This design was run with modified .lib files in place of the original ASAP7 PDK's. Gate delays, capacitances and power were changed (see the excerpt below), so these are not the results of the original ASAP7. The PDK's .lef, .gds and wire RC files are unchanged.

===== src/rtl/bvb_arbiter.sv =====
// Per-bank round-robin arbiter between channel column-id FIFOs and vector buffer banks.
// Optional BVB_ARB_STATS_EN adds per-bank saturating conflict counters on conflict_count.

module bvb_arb_bank #(
  parameter int N   = 4,
  parameter int IDW = 16,
  parameter int BB  = 2,
  parameter int AW  = IDW - BB
) (
  input  logic                clk,
  input  logic                rst,
  input  logic [N-1:0]        tgt_i,
  input  logic [N-1:0][IDW-1:0] id_i,
  output logic [N-1:0]        gnt_o,
  output logic                valid_o,
  output logic [AW-1:0]       addr_o,
  output logic [BB-1:0]       src_o
`ifdef BVB_ARB_STATS_EN
  , output logic [31:0]       conflict_o
`endif
);
  logic [BB-1:0] ptr_q, ptr_d, win, idx;
  logic          hit;
  logic          valid_q;
  logic [AW-1:0] addr_q;
  logic [BB-1:0] src_q;

  // Scan from ptr upward; N is a power of two so BB-bit addition wraps modulo N.
  always_comb begin
    hit = 1'b0;
    win = ptr_q;
    idx = '0;
    for (int k = 0; k < N; k++) begin
      idx = ptr_q + BB'(k);
      if (!hit && tgt_i[idx]) begin
        hit = 1'b1;
        win = idx;
      end
    end
    gnt_o = '0;
    if (hit) gnt_o[win] = 1'b1;
    ptr_d = hit ? win + BB'(1) : ptr_q;
  end

  always_ff @(posedge clk) begin
    if (rst) begin
      ptr_q   <= '0;
      valid_q <= 1'b0;
      addr_q  <= '0;
      src_q   <= '0;
    end else begin
      ptr_q   <= ptr_d;
      valid_q <= hit;
      if (hit) begin
        addr_q <= id_i[win][IDW-1:BB];
        src_q  <= win;
      end
    end
  end

  assign valid_o = valid_q;
  assign addr_o  = addr_q;
  assign src_o   = src_q;

`ifdef BVB_ARB_STATS_EN
  logic [31:0] cnt_q;
  // More than one requester: clearing the lowest set bit leaves something.
  always_ff @(posedge clk) begin
    if (rst) cnt_q <= '0;
    else if (((tgt_i & (tgt_i - N'(1))) != '0) && (cnt_q != '1)) cnt_q <= cnt_q + 32'd1;
  end
  assign conflict_o = cnt_q;
`endif
endmodule

module bvb_arbiter #(
  parameter int channel_num    = 4,
  parameter int col_id_size    = 16,
  parameter int vec_fifo_depth = 8
) (
  input  logic                                          clk,
  input  logic                                          rst,
  input  logic [col_id_size*channel_num-1:0]            id,
  input  logic [channel_num-1:0]                        id_fifo_empty,
  output logic [channel_num-1:0]                        id_fifo_read,
  input  logic [channel_num-1:0]                        vec_fifo_read,
  output logic [channel_num-1:0]                        bank_valid,
  output logic [(col_id_size-$clog2(channel_num))*channel_num-1:0] bank_addr,
  output logic [$clog2(channel_num)*channel_num-1:0]    bank_src
`ifdef BVB_ARB_STATS_EN
  , output logic [32*channel_num-1:0]                   conflict_count
`endif
);
  localparam int bank_bits = $clog2(channel_num);
  localparam int AW        = col_id_size - bank_bits;
  localparam int CW        = $clog2(vec_fifo_depth + 1);

  logic [channel_num-1:0][col_id_size-1:0] id_a;
  logic [channel_num-1:0][AW-1:0]          addr_a;
  logic [channel_num-1:0][bank_bits-1:0]   src_a;
  logic [channel_num-1:0][channel_num-1:0] tgt, gnt;
  logic [channel_num-1:0][CW-1:0]          credit_q, credit_d;
  logic [channel_num-1:0]                  req, rd_raw;

  assign id_a      = id;
  assign bank_addr = addr_a;
  assign bank_src  = src_a;

  always_comb begin
    tgt = '0;
    for (int c = 0; c < channel_num; c++)
      req[c] = !id_fifo_empty[c] && (credit_q[c] != '0);
    for (int b = 0; b < channel_num; b++)
      for (int c = 0; c < channel_num; c++)
        tgt[b][c] = req[c] && (id_a[c][bank_bits-1:0] == bank_bits'(b));
  end

  // Each channel targets exactly one bank, so OR-ing bank grants yields at most one pop per channel.
  always_comb begin
    rd_raw = '0;
    for (int b = 0; b < channel_num; b++) rd_raw = rd_raw | gnt[b];
    id_fifo_read = rst ? '0 : rd_raw;
  end

  always_comb begin
    for (int c = 0; c < channel_num; c++) begin
      credit_d[c] = credit_q[c];
      if (id_fifo_read[c] && !vec_fifo_read[c])
        credit_d[c] = credit_q[c] - CW'(1);
      else if (!id_fifo_read[c] && vec_fifo_read[c] && credit_q[c] != CW'(vec_fifo_depth))
        credit_d[c] = credit_q[c] + CW'(1);
    end
  end

  always_ff @(posedge clk) begin
    if (rst) begin
      for (int c = 0; c < channel_num; c++) credit_q[c] <= CW'(vec_fifo_depth);
    end else begin
      credit_q <= credit_d;
    end
  end

  for (genvar b = 0; b < channel_num; b++) begin : g_bank
    bvb_arb_bank #(.N(channel_num), .IDW(col_id_size), .BB(bank_bits), .AW(AW)) u_bank (
      .clk     (clk),
      .rst     (rst),
      .tgt_i   (tgt[b]),
      .id_i    (id_a),
      .gnt_o   (gnt[b]),
      .valid_o (bank_valid[b]),
      .addr_o  (addr_a[b]),
      .src_o   (src_a[b])
`ifdef BVB_ARB_STATS_EN
      , .conflict_o (conflict_count[b*32 +: 32])
`endif
    );
  end
endmodule


===== config.mk =====
export PLATFORM = asap7
export DESIGN_NAME = bvb_arbiter
export DESIGN_NICKNAME = d
export VERILOG_FILES = /design/src/rtl/bvb_arbiter.sv
export SDC_FILE = /design/constraint.sdc
export NUM_CORES = 1
export LEC_CHECK = 0
export ABC_AREA = 1
export BC_NLDM_LIB_FILES = /design/modified/asap7sc7p5t_AO_RVT_FF_nldm_211120.lib /design/modified/asap7sc7p5t_INVBUF_RVT_FF_nldm_220122.lib /design/modified/asap7sc7p5t_OA_RVT_FF_nldm_211120.lib /design/modified/asap7sc7p5t_SIMPLE_RVT_FF_nldm_211120.lib /design/modified/asap7sc7p5t_SEQ_RVT_FF_nldm_220123.lib
export BUFFER_PORTS_ARGS = -buffer_cell BUFx2_ASAP7_75t_R
export CAP_MARGIN = 15
export CORE_ASPECT_RATIO = 0.5
export CORE_MARGIN = 0.75
export CORE_UTILIZATION = 50
export CORNER = BC
export DETAILED_ROUTE_END_ITERATION = 16
export GPL_ROUTABILITY_DRIVEN = 0
export HOLD_SLACK_MARGIN = 8.0
export PLACE_DENSITY = 0.74
export SYNTH_ARGS = -nofsm -noshare
export SYNTH_HDL_FRONTEND = slang
export SYNTH_SLANG_ARGS = --single-unit

===== constraint.sdc =====
# times in ps, capacitances in fF
create_clock -name clk -period 390 [get_ports clk]
set_clock_uncertainty 5 [all_clocks]
set_input_delay 39 -clock clk [delete_from_list [all_inputs] [get_ports clk]]
set_output_delay 39 -clock clk [all_outputs]
set_load 1 [all_outputs]

===== asap7_excerpts/config.mk =====
# Some lines of asap7/config.mk
# The design's config.mk overrides what is set with ?=.
export DONT_USE_CELLS          = *x1p*_ASAP7* *xp*_ASAP7*
export DONT_USE_CELLS          += SDF* ICG*
export IO_PLACER_H             ?= M4
export IO_PLACER_V             ?= M5
export PLACE_DENSITY ?= 0.60
export MIN_ROUTING_LAYER       ?= M2
export MIN_CLK_ROUTING_LAYER   ?= M4
export MAX_ROUTING_LAYER       ?= M7

===== asap7_excerpts/tech.lef =====
# Some lines of asap7/lef/asap7_tech_1x_201209.lef
LAYER M1
  TYPE ROUTING ;
  DIRECTION VERTICAL ;
  PITCH 0.036 ;
  WIDTH 0.018 ;
END M1
LAYER M2
  TYPE ROUTING ;
  DIRECTION HORIZONTAL ;
  WIDTH 0.018 ;
  PITCH 0.045 0.036 ;
END M2
LAYER M3
  TYPE ROUTING ;
  DIRECTION VERTICAL ;
  PITCH 0.036 ;
  WIDTH 0.018 ;
END M3
LAYER M4
  TYPE ROUTING ;
  DIRECTION HORIZONTAL ;
  PITCH 0.048 ;
  WIDTH 0.024 ;
END M4
LAYER M5
  TYPE ROUTING ;
  DIRECTION VERTICAL ;
  PITCH 0.048 ;
  WIDTH 0.024 ;
END M5
LAYER M6
  TYPE ROUTING ;
  DIRECTION HORIZONTAL ;
  PITCH 0.064 ;
  WIDTH 0.032 ;
END M6
LAYER M7
  TYPE ROUTING ;
  DIRECTION VERTICAL ;
  PITCH 0.064 ;
  WIDTH 0.032 ;
  TYPE ROUTING ;
  DIRECTION VERTICAL ;
END M7
# Some lines of asap7/lef/asap7sc7p5t_28_R_1x_220121a.lef
SITE asap7sc7p5t
  CLASS CORE ;
  SIZE 0.054 BY 0.270 ;
END asap7sc7p5t

===== asap7_excerpts/setRC.tcl =====
# Some lines of asap7/setRC.tcl
# Resistance in kohm and capacitance in fF, per um of wire. Final timing uses extracted values instead.
set_layer_rc -layer M2 -resistance 4.62311E-02 -capacitance 1.84542E-01
set_layer_rc -layer M3 -resistance 3.63251E-02 -capacitance 1.53955E-01
set_layer_rc -layer M4 -resistance 2.03083E-02 -capacitance 1.89434E-01
set_layer_rc -layer M5 -resistance 1.93005E-02 -capacitance 1.71593E-01
set_layer_rc -layer M6 -resistance 1.18619E-02 -capacitance 1.76146E-01
set_layer_rc -layer M7 -resistance 1.25311E-02 -capacitance 1.47030E-01
set_wire_rc -signal -resistance 3.23151E-02 -capacitance 1.73323E-01
set_wire_rc -clock -resistance 5.13971E-02 -capacitance 1.44549E-01

===== asap7_excerpts/modified/cells.lib =====
/* modified .lib (not the original values) */
/* An excerpt, not the whole library; the values are the modified ones that the flow read. It holds,
   for a selection of cell families, the type with the most instances after synthesis. It also
   covers part of the worst setup path after synthesis. Delay tables are given for some arcs of that
   path, cut to the rows and columns near its slews and loads. Of an arc's conditions, only those
   that set its delay on the path are kept. Further tables are examples, with their first few index
   points only. Units and nominal conditions, the same in each file, are given once. Everything else
   is left out. */
/* /design/modified/asap7sc7p5t_AO_RVT_FF_nldm_211120.lib (modified) */
library (asap7sc7p5t_AO_RVT_FF_nldm_211120) {
  delay_model : table_lookup;
  capacitive_load_unit (1,ff);
  leakage_power_unit : "1pW";
  time_unit : "1ps";
  voltage_unit : "1V";
  input_threshold_pct_fall : 50;
  input_threshold_pct_rise : 50;
  nom_voltage : 0.77;
  output_threshold_pct_fall : 50;
  output_threshold_pct_rise : 50;
  slew_lower_threshold_pct_fall : 10;
  slew_lower_threshold_pct_rise : 10;
  slew_upper_threshold_pct_fall : 90;
  slew_upper_threshold_pct_rise : 90;
  lu_table_template (delay_template_7x7_x1) {
    variable_1 : input_net_transition;
    variable_2 : total_output_net_capacitance;
  }
  power_lut_template (power_template_7x7_x1) {
    variable_1 : input_transition_time;
    variable_2 : total_output_net_capacitance;
  }
  cell (AO21x1_ASAP7_75t_R) {
    area : 0.08748;
    leakage_power () {
      value : 89.3965;
    }
    pin (Y) {
      direction : output;
      function : "(A1 * A2) + (B)";
      internal_power () {
        related_pin : "B";
        when : "(!A1 * !A2)";
        rise_power (power_template_7x7_x1) {
          index_1 ("5, 10");
          index_2 ("0.72, 1.44, 2.88");
          values ( \
            "0.112107, 0.117381, 0.121954", \
            "0.106724, 0.111064, 0.115798" \
          );
        }
      }
    }
    pin (A1) {
      direction : input;
      capacitance : 0.868011;
      rise_capacitance : 0.868011;
      fall_capacitance : 0.856236;
    }
    pin (A2) {
      direction : input;
      capacitance : 0.887842;
      rise_capacitance : 0.887842;
      fall_capacitance : 0.887601;
    }
    pin (B) {
      direction : input;
      capacitance : 0.888248;
      rise_capacitance : 0.877545;
      fall_capacitance : 0.888248;
    }
  }
  cell (AOI21x1_ASAP7_75t_R) {
    area : 0.11664;
    pin (Y) {
      direction : output;
      function : "(!A1 * !B) + (!A2 * !B)";
      timing () {
        related_pin : "B";
        timing_sense : negative_unate;
        timing_type : combinational;
        when : "(A1 * !A2)";
        cell_rise (delay_template_7x7_x1) {
          index_1 ("10, 20");
          index_2 ("0.72, 1.44, 2.88, 5.76");
          values ( \
            "6.15032, 7.45457, 9.99525, 15.0111", \
            "7.78212, 9.4212, 12.1596, 17.1981" \
          );
        }
      }
    }
    pin (A1) {
      direction : input;
      capacitance : 1.73571;
      rise_capacitance : 1.71259;
      fall_capacitance : 1.73571;
    }
    pin (A2) {
      direction : input;
      capacitance : 1.52568;
      rise_capacitance : 1.52438;
      fall_capacitance : 1.52568;
    }
    pin (B) {
      direction : input;
      capacitance : 1.73827;
      rise_capacitance : 1.73827;
      fall_capacitance : 1.73478;
    }
  }
}
/* /design/modified/asap7sc7p5t_INVBUF_RVT_FF_nldm_220122.lib (modified) */
library (asap7sc7p5t_INVBUF_RVT_FF_nldm_211120) {
  lu_table_template (delay_template_7x7_x1) {
    variable_1 : input_net_transition;
    variable_2 : total_output_net_capacitance;
  }
  cell (BUFx2_ASAP7_75t_R) {
    area : 0.0729;
    leakage_power () {
      value : 66.9735;
    }
    pin (Y) {
      direction : output;
      function : "A";
      timing () {
        related_pin : "A";
        timing_sense : positive_unate;
        timing_type : combinational;
        cell_rise (delay_template_7x7_x1) {
          index_1 ("5, 10, 20");
          index_2 ("1.44, 2.88");
          values ( \
            "10.6514, 12.571", \
            "11.9312, 13.846", \
            "14.1994, 16.1022" \
          );
        }
      }
    }
    pin (A) {
      direction : input;
      capacitance : 0.577042;
      rise_capacitance : 0.577042;
      fall_capacitance : 0.576706;
    }
  }
  cell (INVx1_ASAP7_75t_R) {
    area : 0.04374;
    leakage_power () {
      value : 50.5551;
    }
    pin (Y) {
      direction : output;
      function : "!A";
      timing () {
        related_pin : "A";
        timing_sense : negative_unate;
        timing_type : combinational;
        cell_rise (delay_template_7x7_x1) {
          index_1 ("5, 10, 20");
          index_2 ("0.72, 1.44");
          values ( \
            "3.86104, 5.32916", \
            "4.9598, 6.57931", \
            "6.51475, 8.66595" \
          );
        }
      }
    }
    pin (A) {
      direction : input;
      capacitance : 0.752088;
      rise_capacitance : 0.752046;
      fall_capacitance : 0.752088;
    }
  }
}
/* /design/modified/asap7sc7p5t_OA_RVT_FF_nldm_211120.lib (modified) */
library (asap7sc7p5t_OA_RVT_FF_nldm_211120) {
  lu_table_template (delay_template_7x7_x1) {
    variable_1 : input_net_transition;
    variable_2 : total_output_net_capacitance;
  }
  power_lut_template (power_template_7x7_x1) {
    variable_1 : input_transition_time;
    variable_2 : total_output_net_capacitance;
  }
  cell (OA21x2_ASAP7_75t_R) {
    area : 0.10206;
    leakage_power () {
      value : 179.957;
    }
    pin (Y) {
      direction : output;
      function : "(A1 * B) + (A2 * B)";
      internal_power () {
        related_pin : "B";
        when : "(!A1 * A2)";
        rise_power (power_template_7x7_x1) {
          index_1 ("5, 10, 20");
          index_2 ("1.44, 2.88");
          values ( \
            "0.329439, 0.344685", \
            "0.320487, 0.334721", \
            "0.313271, 0.323457" \
          );
        }
      }
    }
    pin (A1) {
      direction : input;
      capacitance : 0.717294;
      rise_capacitance : 0.707739;
      fall_capacitance : 0.717294;
    }
    pin (A2) {
      direction : input;
      capacitance : 0.752248;
      rise_capacitance : 0.752248;
      fall_capacitance : 0.752168;
    }
    pin (B) {
      direction : input;
      capacitance : 0.738132;
      rise_capacitance : 0.738132;
      fall_capacitance : 0.729932;
    }
  }
  cell (OAI21x1_ASAP7_75t_R) {
    area : 0.11664;
    pin (Y) {
      direction : output;
      function : "(!A1 * !A2) + (!B)";
      timing () {
        related_pin : "A2";
        timing_sense : negative_unate;
        timing_type : combinational;
        cell_rise (delay_template_7x7_x1) {
          index_1 ("5, 10, 20, 40, 80");
          index_2 ("2.88, 5.76, 11.52");
          values ( \
            "9.76363, 15.1892, 25.9943", \
            "10.6646, 16.098, 26.9188", \
            "12.4385, 17.8986, 28.7196", \
            "15.2244, 21.3076, 32.1592", \
            "19.4264, 26.713, 39.1626" \
          );
        }
      }
    }
    pin (A1) {
      direction : input;
      capacitance : 1.43748;
      rise_capacitance : 1.43748;
      fall_capacitance : 1.42091;
    }
    pin (A2) {
      direction : input;
      capacitance : 1.25155;
      rise_capacitance : 1.25003;
      fall_capacitance : 1.25155;
    }
    pin (B) {
      direction : input;
      capacitance : 1.59951;
      rise_capacitance : 1.59879;
      fall_capacitance : 1.59951;
    }
  }
}
/* /design/modified/asap7sc7p5t_SIMPLE_RVT_FF_nldm_211120.lib (modified) */
library (asap7sc7p5t_SIMPLE_RVT_FF_nldm_250407) {
  lu_table_template (delay_template_7x7) {
    variable_1 : input_net_transition;
    variable_2 : total_output_net_capacitance;
  }
  cell (AND3x1_ASAP7_75t_R) {
    area : 0.08748;
    cell_leakage_power : 107.041;
    leakage_power () {
      value : 107.041;
    }
    pin (Y) {
      direction : output;
      function : "(A * B * C)";
      timing () {
        related_pin : "A";
        timing_sense : positive_unate;
        timing_type : combinational;
        cell_rise (delay_template_7x7) {
          index_1 ("5, 10");
          index_2 ("0.72, 1.44, 2.88");
          values ( \
            "12.3465, 14.3531, 17.7795", \
            "13.3308, 15.3262, 18.7473" \
          );
        }
      }
    }
    pin (A) {
      direction : input;
      capacitance : 0.744787;
      rise_capacitance : 0.743761;
      fall_capacitance : 0.744787;
    }
    pin (B) {
      direction : input;
      capacitance : 0.69819;
      rise_capacitance : 0.69819;
      fall_capacitance : 0.685455;
    }
    pin (C) {
      direction : input;
      capacitance : 0.735775;
      rise_capacitance : 0.735775;
      fall_capacitance : 0.722165;
    }
  }
  cell (FAx1_ASAP7_75t_R) {
    area : 0.20412;
    cell_leakage_power : 122.161;
    leakage_power () {
      value : 122.161;
    }
    pin (CON) {
      direction : output;
      function : "(!A * !B) + (!A * !CI) + (!B * !CI)";
      timing () {
        related_pin : "CI";
        timing_sense : negative_unate;
        timing_type : combinational;
        when : "(!A * B)";
        cell_rise (delay_template_7x7) {
          index_1 ("5, 10, 20");
          index_2 ("2.88, 5.76, 11.52");
          values ( \
            "19.444, 31.0935, 54.2765", \
            "20.6178, 32.3044, 55.4913", \
            "23.0141, 34.7433, 58.0003" \
          );
        }
      }
    }
    pin (SN) {
      direction : output;
      function : "(A * B * !CI) + (A * !B * CI) + (!A * B * CI) + (!A * !B * !CI)";
    }
    pin (A) {
      direction : input;
      capacitance : 2.41107;
      rise_capacitance : 2.41107;
      fall_capacitance : 2.40885;
    }
    pin (B) {
      direction : input;
      capacitance : 2.64554;
      rise_capacitance : 2.64168;
      fall_capacitance : 2.64554;
    }
    pin (CI) {
      direction : input;
      capacitance : 1.94852;
      rise_capacitance : 1.94587;
      fall_capacitance : 1.94852;
    }
  }
  cell (NAND2x1_ASAP7_75t_R) {
    area : 0.08748;
    cell_leakage_power : 75.9437;
    leakage_power () {
      value : 75.9437;
    }
    pin (Y) {
      direction : output;
      function : "(!A) + (!B)";
      timing () {
        related_pin : "B";
        timing_sense : negative_unate;
        timing_type : combinational;
        cell_rise (delay_template_7x7) {
          index_1 ("10, 20");
          index_2 ("2.88, 5.76");
          values ( \
            "9.44534, 14.7081", \
            "11.7401, 17.0125" \
          );
        }
      }
    }
    pin (A) {
      direction : input;
      capacitance : 1.35951;
      rise_capacitance : 1.35951;
      fall_capacitance : 1.31709;
    }
    pin (B) {
      direction : input;
      capacitance : 1.36149;
      rise_capacitance : 1.35946;
      fall_capacitance : 1.36149;
    }
  }
  cell (NOR2x1_ASAP7_75t_R) {
    area : 0.08748;
    cell_leakage_power : 65.5982;
    leakage_power () {
      value : 65.5982;
    }
    pin (Y) {
      direction : output;
      function : "(!A * !B)";
      timing () {
        related_pin : "B";
        timing_sense : negative_unate;
        timing_type : combinational;
        cell_rise (delay_template_7x7) {
          index_1 ("5, 10");
          index_2 ("2.88, 5.76");
          values ( \
            "8.32127, 13.5956", \
            "9.40445, 14.6985" \
          );
        }
      }
    }
    pin (A) {
      direction : input;
      capacitance : 1.14391;
      rise_capacitance : 1.10539;
      fall_capacitance : 1.14391;
    }
    pin (B) {
      direction : input;
      capacitance : 1.1594;
      rise_capacitance : 1.1594;
      fall_capacitance : 1.15734;
    }
  }
  cell (OR2x2_ASAP7_75t_R) {
    area : 0.08748;
    cell_leakage_power : 166.606;
    leakage_power () {
      value : 166.606;
    }
    pin (Y) {
      direction : output;
      function : "(A) + (B)";
      timing () {
        related_pin : "A";
        timing_sense : positive_unate;
        timing_type : combinational;
        cell_rise (delay_template_7x7) {
          index_1 ("5, 10, 20");
          index_2 ("1.44, 2.88");
          values ( \
            "13.5695, 15.807", \
            "15.0522, 17.2839", \
            "17.8466, 20.0783" \
          );
        }
      }
    }
    pin (A) {
      direction : input;
      capacitance : 0.815249;
      rise_capacitance : 0.797346;
      fall_capacitance : 0.815249;
    }
    pin (B) {
      direction : input;
      capacitance : 0.8123;
      rise_capacitance : 0.8123;
      fall_capacitance : 0.811489;
    }
  }
  cell (XOR2x2_ASAP7_75t_R) {
    area : 0.16038;
    cell_leakage_power : 137.216;
    leakage_power () {
      value : 137.216;
    }
    pin (Y) {
      direction : output;
      function : "(A * !B) + (!A * B)";
      timing () {
        related_pin : "A";
        timing_sense : non_unate;
        timing_type : combinational;
        cell_fall (delay_template_7x7) {
          index_1 ("10, 20");
          index_2 ("1.44, 2.88, 5.76");
          values ( \
            "16.2277, 18.288, 21.6762", \
            "18.7766, 20.826, 24.2118" \
          );
        }
      }
    }
    pin (A) {
      direction : input;
      capacitance : 1.45391;
      rise_capacitance : 1.34133;
      fall_capacitance : 1.45391;
    }
    pin (B) {
      direction : input;
      capacitance : 1.57934;
      rise_capacitance : 1.57934;
      fall_capacitance : 1.56979;
    }
  }
}
/* /design/modified/asap7sc7p5t_SEQ_RVT_FF_nldm_220123.lib (modified) */
library (asap7sc7p5t_SEQ_RVT_FF_nldm_220123) {
  lu_table_template (delay_template_7x7) {
    variable_1 : input_net_transition;
    variable_2 : total_output_net_capacitance;
  }
  power_lut_template (passive_power_template_7x1) {
    variable_1 : input_transition_time;
  }
  cell (DFFHQNx1_ASAP7_75t_R) {
    area : 0.2916;
    leakage_power () {
      value : 120.558;
    }
    pin (QN) {
      direction : output;
      function : "IQN";
      timing () {
        related_pin : "CLK";
        timing_sense : non_unate;
        timing_type : rising_edge;
        cell_fall (delay_template_7x7) {
          index_1 ("5, 10");
          index_2 ("2.88, 5.76");
          values ( \
            "32.4211, 39.3319", \
            "33.6141, 40.5241" \
          );
        }
      }
    }
    pin (CLK) {
      direction : input;
      capacitance : 0.736034;
      rise_capacitance : 0.729603;
      fall_capacitance : 0.736034;
      internal_power () {
        when : "(!D * !QN)";
        fall_power (passive_power_template_7x1) {
          index_1 ("5, 10");
          values ( \
            "0.817531, 0.810932" \
          );
        }
      }
    }
    pin (D) {
      direction : input;
      capacitance : 0.876103;
      rise_capacitance : 0.876103;
      fall_capacitance : 0.873151;
    }
    ff (IQN,IQNN) {
      clocked_on : "CLK";
      next_state : "!D";
    }
  }
}

Results with the modified .lib:
The excerpt's cells in the synthesized netlist
Instances and area: INVx1 (count 154, area of all instances 6.736 um^2); AO21x1 (count 126, area of all instances 11.022 um^2); DFFHQNx1 (count 92, area of all instances 26.827 um^2); NOR2x1 (count 89, area of all instances 7.786 um^2); OA21x2 (count 83, area of all instances 8.471 um^2); OAI21x1 (count 76, area of all instances 8.865 um^2); NAND2x1 (count 73, area of all instances 6.386 um^2); AOI21x1 (count 71, area of all instances 8.281 um^2); BUFx2 (count 49, area of all instances 3.572 um^2); AND3x1 (count 47, area of all instances 4.112 um^2); OR2x2 (count 6, area of all instances 0.525 um^2); FAx1 (count 4, area of all instances 0.816 um^2); XOR2x2 (count 4, area of all instances 0.642 um^2); types not in the excerpt (28) (count 214, area of all instances 28.475 um^2); all cells (count 1088, area of all instances 122.516 um^2).

Cell delays on the worst setup path before layout
OpenSTA, ideal clock, no wires.

Kind: reg2reg. Clock arrival at the launching flip-flop: 0.0 ps.

Arcs: DFFHQNx1 (timing arc CLK to QN, transitions rise to fall, input transition 0.0 ps, fanout 4, load capacitance 4.69 fF, cell delay 35.6 ps); NAND2x1 (timing arc A to Y, transitions fall to rise, input transition 25.9 ps, fanout 1, load capacitance 1.25 fF, cell delay 10.5 ps); OAI21x1 (timing arc A2 to Y, transitions rise to fall, input transition 11.5 ps, fanout 8, load capacitance 10.01 fF, cell delay 19.3 ps); OAI21x1 (timing arc A2 to Y, transitions fall to rise, input transition 35.8 ps, fanout 3, load capacitance 3.30 fF, cell delay 15.5 ps); AO21x1 (timing arc A2 to Y, transitions rise to rise, input transition 21.2 ps, fanout 1, load capacitance 2.79 fF, cell delay 15.2 ps); NAND2x2 (timing arc B to Y, transitions rise to fall, input transition 13.5 ps, fanout 3, load capacitance 4.68 fF, cell delay 7.4 ps); NAND2x1 (timing arc B to Y, transitions fall to rise, input transition 10.2 ps, fanout 3, load capacitance 3.84 fF, cell delay 11.2 ps); XOR2x2 (timing arc A to Y, transitions rise to fall, input transition 19.8 ps, fanout 1, load capacitance 1.16 fF, cell delay 18.3 ps); NOR2x1 (timing arc B to Y, transitions fall to rise, input transition 6.3 ps, fanout 2, load capacitance 4.30 fF, cell delay 11.2 ps); NOR3x2 (timing arc A to Y, transitions rise to fall, input transition 19.9 ps, fanout 8, load capacitance 6.75 fF, cell delay 12.8 ps); NAND2x1 (timing arc A to Y, transitions fall to rise, input transition 20.1 ps, fanout 2, load capacitance 3.07 fF, cell delay 13.1 ps); NAND2x1 (timing arc B to Y, transitions rise to fall, input transition 17.2 ps, fanout 1, load capacitance 1.25 fF, cell delay 6.0 ps); OAI21x1 (timing arc A2 to Y, transitions fall to rise, input transition 7.7 ps, fanout 5, load capacitance 7.48 fF, cell delay 18.9 ps); NOR2x2 (timing arc B to Y, transitions rise to fall, input transition 35.7 ps, fanout 2, load capacitance 4.10 fF, cell delay 11.5 ps); FAx1 (timing arc CI to CON, transitions fall to rise, input transition 13.4 ps, fanout 2, load capacitance 3.45 fF, cell delay 23.7 ps); AOI21x1 (timing arc B to Y, transitions rise to fall, input transition 42.9 ps, fanout 1, load capacitance 1.73 fF, cell delay 9.8 ps); AOI21x1 (timing arc B to Y, transitions fall to rise, input transition 12.4 ps, fanout 2, load capacitance 2.54 fF, cell delay 9.9 ps); OAI21x1 (timing arc A2 to Y, transitions rise to fall, input transition 15.4 ps, fanout 1, load capacitance 2.33 fF, cell delay 8.4 ps); NOR2x2 (timing arc B to Y, transitions fall to rise, input transition 14.9 ps, fanout 1, load capacitance 0.88 fF, cell delay 5.2 ps).

Arrival: 263.7 ps. Data required time: 373.3 ps. Slack: 109.6 ps.

Results with the modified .lib:
==> impl_summary.log <==
[metrics] status: finished clean
[metrics] final critical-path setup slack: 36.7 ps
[metrics] max-slew violation count: 0
[metrics] HPWL after detailed placement: 2340 um
[metrics] kind of launch point of the worst setup path: register
[metrics] crit path capture type: output port
[metrics] sequential cell area in the final layout: 26.8 um^2
[metrics] H-tree depth reported by CTS: 3
[metrics] number of endpoints failing setup at the final stage: 0
[metrics] number of distinct library cells after synthesis: about 40
[metrics] Synth async-reset ratio: 0%
[metrics] clock latency of the later-clocked register in the worst-skew pair: between 30 and 40 ps
[metrics] period utilization: 90.6%
[metrics] number of setup buffers added after CTS: 0
[metrics] die area: between 200 and 300 um^2
[metrics] Tightest Hold Check Type: input port to register
[metrics] Ports: around 150
[metrics] Tmin final: 353 ps
[metrics] DRC violations left: 0
[metrics] CTS Buf Count: 9
[metrics] clock sinks: 92
[metrics] 1st-iter DRT viols: around 190
[metrics] worst slack at placement: 55.8 ps
[metrics] register area share after synthesis: approximately 22%
[metrics] synthesis-to-layout area growth: 9.62%
[metrics] Mapped Nets: 1166
[metrics] CTS-repair resized insts: 0
[metrics] share of the core filled with cells: 56.3%
[metrics] Die X-Extent: 23.6 um
[metrics] vias in the first global route: between 9000 and 10000
[metrics] height of the die: 12.6 um
[metrics] Synth Area per Inst: 0.113 um^2
[metrics] DR vias: between 10000 and 15000
[metrics] Synth area leaders: DFFHQNx1 (22%), AO21x1 (9.0%), OAI21x1 (7.2%)
[metrics] unrepaired setup endpoints after global routing: false
[metrics] Syn Std Cell Area: 123 um^2
[metrics] routed len/inst: approximately 2.5 um
[metrics] footprint of the multi-input gates: 82.1 um^2
[metrics] buffers from clock root to sink, at most: 2
[metrics] total number of yosys warnings: 1
[metrics] Initial Util: between 50% and 60%
[metrics] Sum Neg Setup Slack: 0 ps
[metrics] gate count after technology mapping: approximately 1100
[metrics] all-layer global routing usage: 12.9%
[metrics] worst-path maximum fanout: 20
[metrics] Required @ worst endpoint: roughly 350 ps
[metrics] nets@finish: approximately 1300
[metrics] remaining global-route overflow: 0
[metrics] Achievable Freq: 2830 MHz
[metrics] portion of synthesized cell area occupied by the leading cell type: 21.9%
[metrics] R2R depth: 15
[metrics] Rows: 40
[metrics] register clock-pin slew on the reported worst setup and hold paths: 19 ps
[metrics] Yosys reg bits: 92
[metrics] cell with the most instances after synthesis: INVx1
[metrics] critical setup path kind: register to output port
[metrics] area of the core: around 240 um^2
[metrics] clock tree root buffer cell: BUFx8
[metrics] wire length of the first global-routing pass: 4890 um
[metrics] number of stages on the worst hold path: 3
[metrics] count of buffers from port buffering: 145
[metrics] top_reg_cell synth: DFFHQNx1
[metrics] proportion of layout cells with a drive suffix above 1: 30.8%
[metrics] transition at the pin with the smallest max-transition slack: 165 ps
[metrics] pin count of the biggest net entering global routing: 43
[metrics] antenna viol nets, final: 0
[metrics] number of hold-slack violations in the final timing report: 0
[metrics] TritonRoute pass-1 iters: 4
[metrics] post-DR vias/cell: 7.98
[metrics] wire length after detailed routing: 3140 um
[metrics] slew margin rel.: 48.3%
[metrics] diode count: 0
[metrics] CTS tree: built
[metrics] fillcell total: 1249
[metrics] Worst Path Arrival: 309 ps
[metrics] max-cap check violation count: 0
[metrics] hold buffers post-CTS: 0
[metrics] most numerous cell types in the synthesized netlist: INVx1 (154), AO21x1 (126), DFFHQNx1 (92)
[metrics] most area-hungry cell type in the Yosys netlist: DFFHQNx1
-- worst max-delay path, stage by stage (launching register included) --
cell	delay, ps
DFFHQNx1	55
XOR2x2	37
INVx3	9
AOI21x1	10
NOR2x2	12
NOR2x2	14
NAND2x2	9
NOR2x2	25
INVx2	25
NAND3x1	16
NOR2x1	8
NOR2x1	9
AOI21x1	12
BUFx2	16
-- final timing paths --
kind,start,endpoint,slack (ps)
max reg2reg,g_bank[2].u_bank.ptr_q[0],g_bank[2].u_bank.addr_o[8],47
min reg2reg,g_bank[2].u_bank.addr_o[8],g_bank[2].u_bank.addr_o[8],27
max,g_bank[0].u_bank.ptr_q[0],id_fifo_read[3],37
min,id[38],g_bank[3].u_bank.addr_o[4],13
-- cell usage in the layout (no fill, tap or decap), types with 2 or more instances in the layout --
cell type,Yosys,routed
INVx1,154,154
BUFx2,49,145
AO21x1,126,126
DFFHQNx1,92,92
NOR2x1,89,89
OA21x2,83,83
OAI21x1,76,76
NAND2x1,73,73
AOI21x1,71,71
AND3x1,47,47
NOR2x2,37,37
AO32x1,27,27
INVx2,20,20
NAND2x2,19,19
NAND3x1,15,15
AO22x1,15,15
BUFx3,3,15
OA211x2,11,11
BUFx8,0,9
NOR3x1,8,8
AOI22x1,7,7
OAI22x1,7,7
OR2x2,6,6
AO221x1,6,6
AOI221x1,6,6
INVx3,3,5
AOI211x1,5,5
XOR2x2,4,4
FAx1,4,4
INVx4,1,3
AND2x2,3,3
AND2x4,2,2
OR3x1,2,2
CKINVDCx6p67,0,2
-- registers in the layout (all words and copies together) (netlist names) --
register               count
g_bank.u_bank.addr_o      56
g_bank.u_bank.ptr_q        8
credit_q                  16
g_bank.u_bank.valid_o      4
g_bank.u_bank.src_o        8
-- stage by stage --
stage	instance area (um^2)	cells	hold WS [ps]
finish	134	1281	13.1
global route	134	1281	14.1
CTS	134	1281	14.3
detailed placement	131	1265	26.9
global placement	131	1265	27.1
floorplan	123	1088	25.7
-- final cells by class --
class                   count  area share [%]
clock buffers               9            1.17
flip-flops and latches     92            20.0
clock inverters             7           0.999
repair buffers            160            8.85
inverters                 178            6.11
multi-input cells         755            61.2
well taps                  80            1.74
-- logic make-up (layout without fill, tap and decap cells) --
family | after synthesis | count (layout) | synth area share [%]
simple gates | 304 | 304 | 26.3
flops | 92 | 92 | 21.9
fa+ha+maj | 4 | 4 | 0.666
xor+xnor | 6 | 6 | 0.797
buf+inv | 241 | 354 | 11.1
compound gates | 441 | 441 | 39.3
-- metal layers --
metal / track usage [%] / wire length, um / up-vias
M1: - / - / 3871
M2: 29.7 / 1160 / 5470
M3: 26.5 / 1550 / 752
M4: 3.35 / 350 / 135
M5: 2.71 / 89 / 0
M6: 0 / 0 / 0
M7: 0 / 0 / -
Power is not shown: default switching activity piles up to over one toggle a cycle in this logic, so the estimate is an artifact.
